File: src/rtl/parser_pkg.sv
`default_nettype none
// ============================================================================
// Module      : parser_pkg
// Description : Shared types and constants for the rule configuration
//               arbiter: arbiter FSM states and the rule-address select field.
// Revision    : 1.0 - initial release
// ============================================================================
package parser_pkg;

    // Arbiter lock state
    typedef enum logic [0:0] {
        ST_IDLE   = 1'b0,
        ST_LOCKED = 1'b1
    } cfg_arb_state_t;

    // Address field that selects the target table; RULE_SEL marks a rule write
    localparam int          RULE_SEL_MSB = 10;
    localparam int          RULE_SEL_LSB = 8;
    localparam logic [2:0]  RULE_SEL     = 3'd0;

    // A rule write completes a configuration transaction (commit)
    function automatic logic is_commit(input logic [31:0] addr);
        return addr[RULE_SEL_MSB:RULE_SEL_LSB] == RULE_SEL;
    endfunction

endpackage
`default_nettype wire

File: src/rtl/rr_arbiter.sv
`default_nettype none
// ============================================================================
// Module      : rr_arbiter
// Description : Combinational round-robin arbiter. Grants the first active
//               request at or above ptr_i, wrapping around to index 0.
// Revision    : 1.0 - initial release
// ============================================================================
module rr_arbiter #(
    parameter int REQ_NUM = 2
) (
    input  logic [REQ_NUM-1:0] req_i,
    input  logic [2:0]         ptr_i,
    output logic [REQ_NUM-1:0] gnt_o
);

    logic w_found;

    // Two passes: first the upper segment [ptr, N), then the wrapped [0, ptr)
    always_comb begin
        gnt_o   = '0;
        w_found = 1'b0;
        for (int j = 0; j < REQ_NUM; j++) begin
            if (!w_found && req_i[j] && (j >= int'(ptr_i))) begin
                gnt_o[j] = 1'b1;
                w_found  = 1'b1;
            end
        end
        for (int j = 0; j < REQ_NUM; j++) begin
            if (!w_found && req_i[j] && (j < int'(ptr_i))) begin
                gnt_o[j] = 1'b1;
                w_found  = 1'b1;
            end
        end
    end

endmodule
`default_nettype wire

File: src/rtl/rule_cfg_arb.sv
`default_nettype none
// ============================================================================
// Module      : rule_cfg_arb
// Description : Arbitrates rule-configuration writes from several requesters.
//               Setup words lock the arbiter to one requester until it sends
//               a rule write (commit) or stays idle for LOCK_TIMEOUT cycles.
// Revision    : 1.0 - initial release
// ============================================================================
module rule_cfg_arb
    import parser_pkg::*;
#(
    parameter int REQ_NUM      = 2,
    parameter int LOCK_TIMEOUT = 255
) (
    input  logic                     i_clk,
    input  logic                     i_rst_n,
    input  logic [REQ_NUM-1:0]       i_req_valid,
    input  logic [REQ_NUM-1:0][31:0] i_req_addr,
    input  logic [REQ_NUM-1:0][31:0] i_req_wdata,
    output logic [REQ_NUM-1:0]       o_req_ready,
    output logic                     o_rule_wren,
    output logic [31:0]              o_rule_addr,
    output logic [31:0]              o_rule_wdata,
    output logic [2:0]               o_grant_id,
    output logic                     o_busy,
    output logic [REQ_NUM-1:0]       o_timeout_err
);

    cfg_arb_state_t       state_q, state_d;
    logic [2:0]           rr_ptr_q, rr_ptr_d;
    logic [2:0]           owner_q, owner_d;
    logic [7:0]           idle_cnt_q, idle_cnt_d;
    logic                 wren_q, wren_d;
    logic [31:0]          addr_q, addr_d;
    logic [31:0]          wdata_q, wdata_d;
    logic [2:0]           grant_q, grant_d;
    logic                 busy_q, busy_d;
    logic [REQ_NUM-1:0]   err_q, err_d;

    logic [REQ_NUM-1:0]   w_arb_gnt;
    logic [REQ_NUM-1:0]   w_owner_oh;
    logic [REQ_NUM-1:0]   w_acc_vec;
    logic                 w_accept;
    logic [2:0]           w_acc_idx;
    logic [31:0]          w_acc_addr;
    logic [31:0]          w_acc_wdata;
    logic                 w_commit;

    function automatic logic [2:0] f_next(input logic [2:0] idx);
        return (idx == 3'(REQ_NUM - 1)) ? 3'd0 : idx + 3'd1;
    endfunction

    rr_arbiter #(
        .REQ_NUM (REQ_NUM)
    ) u_rr_arbiter (
        .req_i (i_req_valid),
        .ptr_i (rr_ptr_q),
        .gnt_o (w_arb_gnt)
    );

    generate
        for (genvar g = 0; g < REQ_NUM; g++) begin : g_owner_oh
            assign w_owner_oh[g] = (owner_q == 3'(g));
        end
    endgenerate

    // Ready: arbiter winner when idle, only the owner when locked; none in reset
    always_comb begin
        o_req_ready = (state_q == ST_LOCKED) ? w_owner_oh : w_arb_gnt;
        if (!i_rst_n) begin
            o_req_ready = '0;
        end
    end

    assign w_acc_vec = i_req_valid & o_req_ready;
    assign w_accept  = |w_acc_vec;

    // Select the accepted word (at most one requester is ready at a time)
    always_comb begin
        w_acc_idx   = 3'd0;
        w_acc_addr  = '0;
        w_acc_wdata = '0;
        for (int j = 0; j < REQ_NUM; j++) begin
            if (w_acc_vec[j]) begin
                w_acc_idx   = 3'(j);
                w_acc_addr  = i_req_addr[j];
                w_acc_wdata = i_req_wdata[j];
            end
        end
    end

    assign w_commit = is_commit(w_acc_addr);

    // Next-state: lock on setup, release on commit or idle timeout
    always_comb begin
        state_d    = state_q;
        rr_ptr_d   = rr_ptr_q;
        owner_d    = owner_q;
        idle_cnt_d = idle_cnt_q;
        err_d      = '0;
        wren_d     = w_accept;
        addr_d     = w_accept ? w_acc_addr  : addr_q;
        wdata_d    = w_accept ? w_acc_wdata : wdata_q;
        grant_d    = w_accept ? w_acc_idx   : grant_q;
        case (state_q)
            ST_IDLE: begin
                if (w_accept) begin
                    if (w_commit) begin
                        rr_ptr_d = f_next(w_acc_idx);
                    end else begin
                        state_d    = ST_LOCKED;
                        owner_d    = w_acc_idx;
                        idle_cnt_d = 8'd0;
                    end
                end
            end
            ST_LOCKED: begin
                if (w_accept) begin
                    idle_cnt_d = 8'd0;
                    if (w_commit) begin
                        state_d  = ST_IDLE;
                        rr_ptr_d = f_next(owner_q);
                    end
                end else if (idle_cnt_q + 8'd1 == 8'(LOCK_TIMEOUT)) begin
                    err_d      = w_owner_oh;
                    state_d    = ST_IDLE;
                    rr_ptr_d   = f_next(owner_q);
                    idle_cnt_d = 8'd0;
                end else begin
                    idle_cnt_d = idle_cnt_q + 8'd1;
                end
            end
            default: begin
                state_d = ST_IDLE;
            end
        endcase
        busy_d = (state_d == ST_LOCKED);
    end

    // State and output registers, cleared asynchronously
    always_ff @(posedge i_clk or negedge i_rst_n) begin
        if (!i_rst_n) begin
            state_q    <= ST_IDLE;
            rr_ptr_q   <= 3'd0;
            owner_q    <= 3'd0;
            idle_cnt_q <= 8'd0;
            wren_q     <= 1'b0;
            addr_q     <= '0;
            wdata_q    <= '0;
            grant_q    <= 3'd0;
            busy_q     <= 1'b0;
            err_q      <= '0;
        end else begin
            state_q    <= state_d;
            rr_ptr_q   <= rr_ptr_d;
            owner_q    <= owner_d;
            idle_cnt_q <= idle_cnt_d;
            wren_q     <= wren_d;
            addr_q     <= addr_d;
            wdata_q    <= wdata_d;
            grant_q    <= grant_d;
            busy_q     <= busy_d;
            err_q      <= err_d;
        end
    end

    assign o_rule_wren   = wren_q;
    assign o_rule_addr   = addr_q;
    assign o_rule_wdata  = wdata_q;
    assign o_grant_id    = grant_q;
    assign o_busy        = busy_q;
    assign o_timeout_err = err_q;

endmodule
`default_nettype wire
File: config.mk
export PLATFORM = ihp-sg13g2
export DESIGN_NAME = rule_cfg_arb
export DESIGN_NICKNAME = d
export VERILOG_FILES = /design/src/rtl/parser_pkg.sv /design/src/rtl/rr_arbiter.sv /design/src/rtl/rule_cfg_arb.sv
export SDC_FILE = /design/constraint.sdc
export NUM_CORES = 1
export LEC_CHECK = 0
export BUFFER_PORTS_ARGS = -buffer_cell sg13g2_buf_2
export CORE_MARGIN = 30
export CORE_UTILIZATION = 28
export DETAILED_ROUTE_END_ITERATION = 8
export GPL_ROUTABILITY_DRIVEN = 0
export GPL_TIMING_DRIVEN = 0
export MAX_ROUTING_LAYER = Metal4
export SYNTH_ARGS = -nofsm -noshare
export SYNTH_HDL_FRONTEND = slang
export SYNTH_HIERARCHICAL = 1
export SYNTH_SLANG_ARGS = --single-unit
File: constraint.sdc
create_clock -name i_clk -period 1.4 [get_ports i_clk]
set_input_delay 0.07 -clock i_clk [delete_from_list [all_inputs] [get_ports i_clk]]
set_output_delay 0.07 -clock i_clk [all_outputs]
set_load 0.03 [all_outputs]
# Word level (Yosys, flattened, before mapping)
# Index checks and enable logic that the tools add are counted.
dict set report totals {
  ff_bits 85
  inputBits 132
  out_inout_bits 73
  word_cells 77
}
dict set report op_classes {
  n_addsub 3
  magnitude_cmp 4
  n_eq_ne 8
  muxes 34
  bitwise 3
  n_reduce_logical 16
}
# op n
set op_table {}
lappend op_table {{two-way mux 32 bit} 4}
lappend op_table {{two-way mux 8 bit} 4}
lappend op_table {{two-way mux 3 bit} 7}
lappend op_table {{one-hot mux 8 bit (2 select lines)} 1}
lappend op_table {{two-way mux 1 bit} 11}
lappend op_table {{two-way mux 2 bit} 5}
lappend op_table {{adder 8 x 1 -> 8 bit (second input constant)} 1}
lappend op_table {{== test 8 bit (second input constant)} 1}
lappend op_table {{logical AND 1 bit} 7}
lappend op_table {{adder 3 x 1 -> 3 bit (second input constant)} 2}
lappend op_table {{== test 3 x 1 -> 1 bit (second input constant)} 2}
lappend op_table {{>= comparator 1 x 3 -> 1 bit (first input constant)} 2}
lappend op_table {{logical NOT 3 bit} 2}
lappend op_table {{< comparator 1 x 3 -> 1 bit (first input constant)} 2}
lappend op_table {{!= test 2 bit (second input constant)} 3}
lappend op_table {{one-hot mux 3 bit (2 select lines)} 1}
lappend op_table {{AND reduction 4 bit} 1}
lappend op_table {{logical NOT 1 bit} 3}
lappend op_table {{!= test 3 x 1 -> 1 bit (second input constant)} 1}
lappend op_table {{!= test 3 x 2 -> 1 bit (second input constant)} 1}
lappend op_table {{AND reduction 3 bit} 1}
lappend op_table {{bitwise AND 2 bit} 1}
lappend op_table {{NOT 1 bit} 2}
lappend op_table {{one-hot mux 1 bit (2 select lines)} 1}
lappend op_table {{other kinds (2)} 2}

# Depth between registers and ports, before layout
# Gate-level depths: netlist (run 1).
dict set report logic_depth {
  word_depth 24
  ltp_mapped 9
  depth_no_buf 7
}

# Modules after synthesis
# The synthesis (run 1) kept the hierarchy.
# mod n_inst cells_per_inst area_each_um2 seq_area_each_um2
set by_module_without_submodules {}
lappend by_module_without_submodules {rule_cfg_arb 1 445 7119.7 3870.1}
lappend by_module_without_submodules {rr_arbiter 1 6 61.7 0.0}

# Worst setup path before layout (run 1)
# No wires, ideal clock.
dict set report synth_timing {
  path_kind {reg2reg}
  start {reg o_busy (netlist name)}
  end {reg rr_ptr_q[0]}
  setup_ns 0.126
  arrival_ns 1.063
  t_required_ns 1.274
  setup_slack_ns 0.210
  path_stages_with_launch 7
  path_buffers 1
  period_less_slack_ns 1.190
  path_cell_list {dfrbpq_1 mux2_1 nand3_1 buf_4 mux2_1 a221oi_1 nand3_1}
}
# item line_no
set synth_lines {}
lappend synth_lines {{end signal: assignment} rule_cfg_arb.sv:155} ;# rr_ptr_q <= rr_ptr_d;
lappend synth_lines {{end: declaration} rule_cfg_arb.sv:30} ;# logic [2:0] rr_ptr_q, rr_ptr_d;

# Final worst setup path (run 1)
dict set report layout_timing {
  start {reg rr_ptr_q[0]}
  end {reg wdata_q[26], in the netlist o_rule_wdata[26]}
}
dict set report layout_via {
  elab_chain_cells 19
  word_cells_on_any_way 26
  classes_between {4 x order compare; 10 x mux; 1 x bitwise; 11 x reduce/logical}
}
# item line_no
set layout_lines {}
lappend layout_lines {{>= comparator 1 x 3 -> 1 bit} rr_arbiter.sv:23} ;# if (!w_found && req_i[j] && (j >= int'(ptr_i))) begin
lappend layout_lines {{logical AND 1 bit} rr_arbiter.sv:23}
lappend layout_lines {{two-way mux 1 bit} rr_arbiter.sv:23}
lappend layout_lines {{logical NOT 1 bit} rr_arbiter.sv:23}
lappend layout_lines {{logical AND 1 bit (2 in series)} rr_arbiter.sv:23}
lappend layout_lines {{two-way mux 1 bit} rr_arbiter.sv:23}
lappend layout_lines {{logical NOT 1 bit} rr_arbiter.sv:29} ;# if (!w_found && req_i[j] && (j < int'(ptr_i))) begin
lappend layout_lines {{logical AND 1 bit (2 in series)} rr_arbiter.sv:29}
lappend layout_lines {{two-way mux 1 bit} rr_arbiter.sv:29}
lappend layout_lines {{logical NOT 1 bit} rr_arbiter.sv:29}
lappend layout_lines {{logical AND 1 bit (2 in series)} rr_arbiter.sv:29}
lappend layout_lines {{two-way mux 1 bit (*)} rr_arbiter.sv:29}
lappend layout_lines {{net w_arb_gnt[1]} rule_cfg_arb.sv:40} ;# logic [REQ_NUM-1:0] w_arb_gnt;
lappend layout_lines {{two-way mux 2 bit (*)} rule_cfg_arb.sv:69} ;# o_req_ready = (state_q == ST_LOCKED) ? w_owner_oh : w_arb_gnt;
lappend layout_lines {{two-way mux 2 bit (*)} rule_cfg_arb.sv:70} ;# if (!i_rst_n) begin
lappend layout_lines {{bitwise AND 2 bit (*)} rule_cfg_arb.sv:75} ;# assign w_acc_vec = i_req_valid & o_req_ready;
lappend layout_lines {{two-way mux 32 bit / OR reduction 2 bit (equally long branches)} {rule_cfg_arb.sv:84, rule_cfg_arb.sv:76}}
lappend layout_lines {{end signal: assignment} rule_cfg_arb.sv:160} ;# wdata_q <= wdata_d;
lappend layout_lines {{end: declaration} rule_cfg_arb.sv:35} ;# logic [31:0] wdata_q, wdata_d;
# The timed path passes the listed nets; every way through them passes the cells marked *.
# A chain may end at the register's enable or synchronous reset.

==> results.yml, run 1 <==
run_status:
  status: "finished with violations"
  violations: "max-fanout violations"
cells_and_area:
  multi_input_area_sq_um: 3054
  fillers: 1409
  final_common_cell: "buf_2"
  fin_util: 0.4931
  final_cell_mix: "buf_2, a21oi_1, dlygate4sd3_1, dfrbpq_1, nor2b_1"
  n_antenna_cell: 0
  nNetsFinal: 982
  area_growth_pct: 74.25
  drive_gt1_frac: 0.3380
  regArea_sq_um: 3874
  stdcell_count: 849
worst_setup_path:
  crit_path_max_fanout: 8
  ff2ff_path_depth: 9
  start_kind: "register"
  rrSetupSlack_ns: 0.05
  required_ns: 1.57
  path_class: "reg2reg"
  r2r_start: "rr_ptr_q[0]$_DFFE_PN0P_"
  endpoint_kind: "register"
  arrival_ns: 1.52
  r2r_end: "o_rule_wdata[26]$_DFFE_PN0P_"
routing:
  drtIter0Drc: 248
  vias_per_cell: 5.748
  drtPass1Iterations: 4
  drc: 0
  routed_wl_um: 28930
  wire_per_inst_um: 34.07
  vias: 4880
  drtAntennaViolNets: 0
pwr:
  p_comb_frac: 0.356
  ir_worst_vdd_mv: 7.883
  clkPwrFrac: 0.220
  p_sw_w: 0.003315
  leakage_nw: 929.0
  p_int_w: 0.007882
  swShare: 0.2960
  p_seq_frac: 0.424
  p_per_area_nw_per_um2: 894.8
synth:
  synth_warnings: 4
  ys_seq_area_frac: 0.5389
  ys_seq_elements: 79
  synth_top_area_share: 0.5389
  synth_area_per_cell_sq_um: 15.92
  post-synth-top-area-cell: "dfrbpq_1"
  netlist_instances: 451
  synth.distinct_cells: 29
  synth_area_sq_um: 7181
  ys_top_cells_by_area: "dfrbpq_1, a21oi_1, nor2b_1, nor2_1, a21o_1"
sta:
  drv_fanout: 1
  period_minus_slack_ns: 1.351
  skew_ns: 0.005938
  drv_slew: 0
  clock.fmax_ghz: 0.7402
  hold_viol: 0
  fin_tns_setup_ns: 0
  min_period_over_period: 0.9649
  tightest_slew_ns: 0.2453
  slew_headroom: 0.9022
  rsz0062_at_grt: "yes"
  setup_viol: 0
floorplanning:
  start_util: 0.2830
  tap_cells: 0
  io_pins: 205
  die-area_sq_um: 48470
  die_h_um: 220.2
  rows: 42
  core_area_sq_um: 25380
  die_w_um: 220.2
grt:
  antenna_found_initial: 0
  grt_overflow: 0
  grt_start_max_net_pins: 17
  grt_pass1_vias: 4868
  grt_first_pass_wirelength_um: 40560
  track_usage: 0.1076
clocking:
  clk_pin_slew_ns: 0.03
  clk_latency_ns: 0.30
  h-tree-depth: 4
  clk_path_buf_depth: 2
  root_buffer: "buf_8"
  numCtsBuffers: 17
  cts_tree: "built"
  cts.sinks: 79
hold_path:
  min_from: "i_req_addr[8]"
  whs_path_depth: 3
  holdPathEnd: "o_rule_addr[8]$_DFFE_PN0P_"
  min_path_type: "in2reg"
job:
  drv_cap: 0
place:
  io_buffers: 202
  dp_hpwl_um: 20430
  place_inst: 699
-- cells by family after synthesis --
logic type      count (synthesis)  share of synthesized area
compound gates                158                     0.2077
mux                             3                   0.007580
buf+inv                        38                    0.04068
other cells                     1                   0.001011
flops                          79                     0.5389
simple gates                  172                     0.2041
-- state kept, by name (all words and copies together) (netlist names), 2 cells and up --
name           count
o_timeout_err      2
o_rule_addr       32
o_rule_wdata      32
idle_cnt_q         8
-- power groups by stage --
stage	combinational (W)	clock [W]	sequential [W]
after floorplan	0.00130	0	0.00559
after global placement	0.00348	0	0.00473
after detailed placement	0.00358	0	0.00475
after CTS	0.00386	0.00250	0.00474
after global routing	0.00428	0.00258	0.00482
final	0.00398	0.00246	0.00475
-- worst max-delay path: stages (launching register included) --
cell and delay (ns):
dfrbpq_2 0.19, nor2b_2 0.11, a21o_1 0.11, mux2_1 0.11, nand3_1 0.12, buf_8 0.12
buf_2 0.09, buf_1 0.10, buf_1 0.17, a21oi_1 0.12
-- cells in the mapped netlist --
cell type,number
or3_1,2
nor2_1,67
dfrbpq_1,79
a21o_1,11
nand3b_1,1
buf_1,18
nand4_1,3
nand2_1,8
or4_1,1
mux2_1,3
nor2_2,1
nor3_2,1
or2_1,3
a22oi_1,1
nand2_2,1
nor2b_2,2
nor4_1,1
inv_1,7
nor2b_1,65
a221oi_1,2
o21ai_1,6
tielo,1
and2_1,3
a21oi_2,1
buf_2,12
a21oi_1,137
nand3_1,6
nand2b_1,7
buf_4,1
-- how the worst max path moves through the flow --
stage,start,end,slack (ns),cells after the start
final,rr_ptr_q[0]$_DFFE_PN0P_,o_rule_wdata[26]$_DFFE_PN0P_,0.05,9
after global placement,i_rst_n,o_rule_addr[8]$_DFFE_PN0P_,-0.89,8
after CTS,rr_ptr_q[0]$_DFFE_PN0P_,o_rule_addr[9]$_DFFE_PN0P_,0.0003,9
after floorplan,o_busy$_DFF_PN0_,rr_ptr_q[0]$_DFFE_PN0P_,0.21,6
after detailed placement,i_rst_n,o_rule_addr[8]$_DFFE_PN0P_,-0.79,12
after global routing,rr_ptr_q[0]$_DFFE_PN0P_,o_rule_wdata[10]$_DFFE_PN0P_,-0.02,11
-- area by class of cell --
class / instances / area share
timing repair buffer: 377 / 0.3577
tie: 4 / 0.002320
inverter: 7 / 0.003045
clock buffer: 17 / 0.05988
buffer: 31 / 0.02305
sequential: 79 / 0.3096
multi-input combinational: 333 / 0.2440
clock inverter: 1 / 0.0004350
-- metal layers --
layer	routed length, um	vias to the layer above	share of wire	global-route usage
Metal2	15810	2302	0.55	0.2045
Metal3	11170	194	0.39	0.1081
Metal5	0	-	0	-
Metal1	-	2384	-	-
Metal4	1949	0	0.067	0.009987
-- stage by stage --
step / setup WS [ns] / hold slack, ns / total power, W / instance area [sq um]
CTS: 0.0003043 / 0.001482 / 0.01110 / 12330
global placement: -0.8887 / 0.2450 / 0.008210 / 9036
global route: -0.01550 / 0.008703 / 0.01168 / 12510
floorplan: 0.2105 / 0.1670 / 0.006889 / 7203
finish: 0.04910 / 0.01148 / 0.01120 / 12510
detailed placement: -0.7940 / 0.2475 / 0.008327 / 9348
-- repair_timing --
action	4_1_cts	5_1_grt
endpoints found under the hold margin	64	0
endpoints found under the setup margin	65	73
pin swaps	1	4
resized for setup	41	31
setup buffers	2	5
hold buffers	126	0
Power figures use the tool's default switching activity.
==> run 2: changes to the inputs <==
- CTS_BUF_LIST: not set -> sg13g2_buf_16
==> run 2 against run 1 <==
Effect of this change:
- critical path depth increased by 2
- worst setup slack improved by 0.0047 ns
- critical endpoint is now o_rule_addr[29]$_DFFE_PN0P_
- non-clock buffer count decreased by 127
- the run still ends with max-fanout violations unresolved
- cell area decreased by 16%
- register-to-register slack about the same
- flip-flop and latch count unchanged
==> results.yml, run 2 (synthesis gave the netlist of run 1 again) <==
place:
  dp_hpwl_um: 20430
  io_buffers: 202
  pre_cts_ws_ns: -0.7940
job:
  drv_cap: 0
hold_path:
  whs_path_depth: 3
  min_from: "i_req_wdata[38]"
  min_path_type: "in2reg"
  holdPathEnd: "o_rule_wdata[6]$_DFFE_PN0P_"
sta:
  min_period_over_period: 0.9616
  setup_ws_ns: 0.05382
  setup_viol: 0
  tightest_slew_ns: 0.2413
  clock.fmax_ghz: 0.7428
  drv_slew: 0
  slew_headroom: 0.9038
  hold_viol: 0
  period_minus_slack_ns: 1.346
  skew_ns: 0.007056
  drv_fanout: 1
  rsz0062_at_grt: "yes"
  fin_tns_setup_ns: 0
grt:
  grt_overflow: 0
  antenna_found_initial: 0
  track_usage: 0.09160
  grt_first_pass_wirelength_um: 34250
  grt_start_max_net_pins: 17
  grt_pass1_vias: 4197
clocking:
  h-tree-depth: 4
  numCtsBuffers: 17
  root_buffer: "buf_16"
  clk_pin_slew_ns: 0.02
  cts_tree: "built"
  clk_path_buf_depth: 2
  clk_latency_ns: 0.22
  ctsHoldBuffers: 0
  cts.sinks: 79
cells_and_area:
  regArea_sq_um: 3872
  n_antenna_cell: 0
  fillers: 1625
  fin_util: 0.4143
  final_common_cell: "buf_2"
  final_cell_mix: "buf_2, a21oi_1, dfrbpq_1, nor2b_1, nor2_1"
  drive_gt1_frac: 0.3975
  nNetsFinal: 855
  area_growth_pct: 46.41
  multi_input_area_sq_um: 3072
worst_setup_path:
  start_kind: "register"
  ff2ff_path_depth: 11
  r2r_end: "o_rule_addr[29]$_DFFE_PN0P_"
  r2r_start: "rr_ptr_q[0]$_DFFE_PN0P_"
  endpoint_kind: "register"
  rrSetupSlack_ns: 0.05
  arrival_ns: 1.44
  path_class: "reg2reg"
  required_ns: 1.49
  crit_path_max_fanout: 8
floorplanning:
  die_w_um: 220.2
  core_area_sq_um: 25380
  rows: 42
  die_h_um: 220.2
  start_util: 0.2830
  tap_cells: 0
  io_pins: 205
  die-area_sq_um: 48470
routing:
  drc: 0
  highest_layer: "Metal4"
  vias_per_cell: 5.637
  drtIter0Drc: 187
  vias: 4070
  routed_wl_um: 24750
  wire_per_inst_um: 34.27
  metal3_length_um: 10520
  drtPass1Iterations: 4
  wl_metal4_um: 601
  drtAntennaViolNets: 0
  metal2Wirelength_um: 13630
pwr:
  ir_worst_vdd_mv: 9.826
  power_w: 0.01095
  leakage_nw: 991.4
  p_per_area_nw_per_um2: 1041
run_status:
  status: "finished with violations"
  violations: "max-fanout violations"
==> run 2: cell count changes in the layout (fill, tap and decap cells not counted), sizes merged <==
cell	change
dlygate4sd3	-126
buf	-1
==> run 2: routing by layer <==
layer / vias up / track usage
Metal1: 2134 / -
Metal4: 0 / 0.001710
Metal2: 1878 / 0.1686
Metal3: 58 / 0.1018
Metal5: - / -
==> run 2: worst max-delay path: stages, from the launching register on <==
cell,delay [ns]
dfrbpq_2,0.19
nor2b_2,0.11
a21o_1,0.11
mux2_1,0.11
nand3_1,0.12
buf_8,0.12
buf_2,0.09
buf_8,0.09
buf_2,0.09
buf_8,0.09
nor2_1,0.06
a21oi_1,0.04
==> run 2: final cells by class <==
class	count	area share
sequential	79	0.3683
tie	4	0.002761
buffer	31	0.02813
inverter	7	0.003624
multi-input combinational	333	0.2921
timing repair buffer	250	0.2312
clock inverter	1	0.0005177
clock buffer	17	0.07334
==> run 2: report_power, final <==
| part | switching (W) | internal (W) |
|---|---|---|
| clock network | 0.000744 | 0.00175 |
| logic | 0.00214 | 0.00157 |
| registers | 0.000311 | 0.00443 |
==> run 2: worst max path at each step <==
stage / startpoint / to / depth (start not counted)
floorplan: o_busy$_DFF_PN0_ / rr_ptr_q[0]$_DFFE_PN0P_ / 6
global placement: i_rst_n / o_rule_addr[8]$_DFFE_PN0P_ / 8
detailed placement: i_rst_n / o_rule_addr[8]$_DFFE_PN0P_ / 12
CTS: o_busy$_DFF_PN0_ / o_rule_addr[21]$_DFFE_PN0P_ / 9
global route: rr_ptr_q[0]$_DFFE_PN0P_ / o_rule_addr[29]$_DFFE_PN0P_ / 11
finish: rr_ptr_q[0]$_DFFE_PN0P_ / o_rule_addr[29]$_DFFE_PN0P_ / 11
==> run 2: stage by stage <==
stage	area, sq um	hold WS, ns	std cells
floorplan	7203	0.1670	454
global placement	9036	0.2450	656
detailed placement	9348	0.2475	699
CTS	10280	0.001869	718
global route	10510	0.004977	722
finish	10510	0.02533	722
==> run 2: repair_timing <==
item,in CTS,in global routing
setup buffers,2,4
resized for setup,40,39
endpoints found under the setup margin,73,73
pin swaps,1,4
hold endpoints to repair,0,0
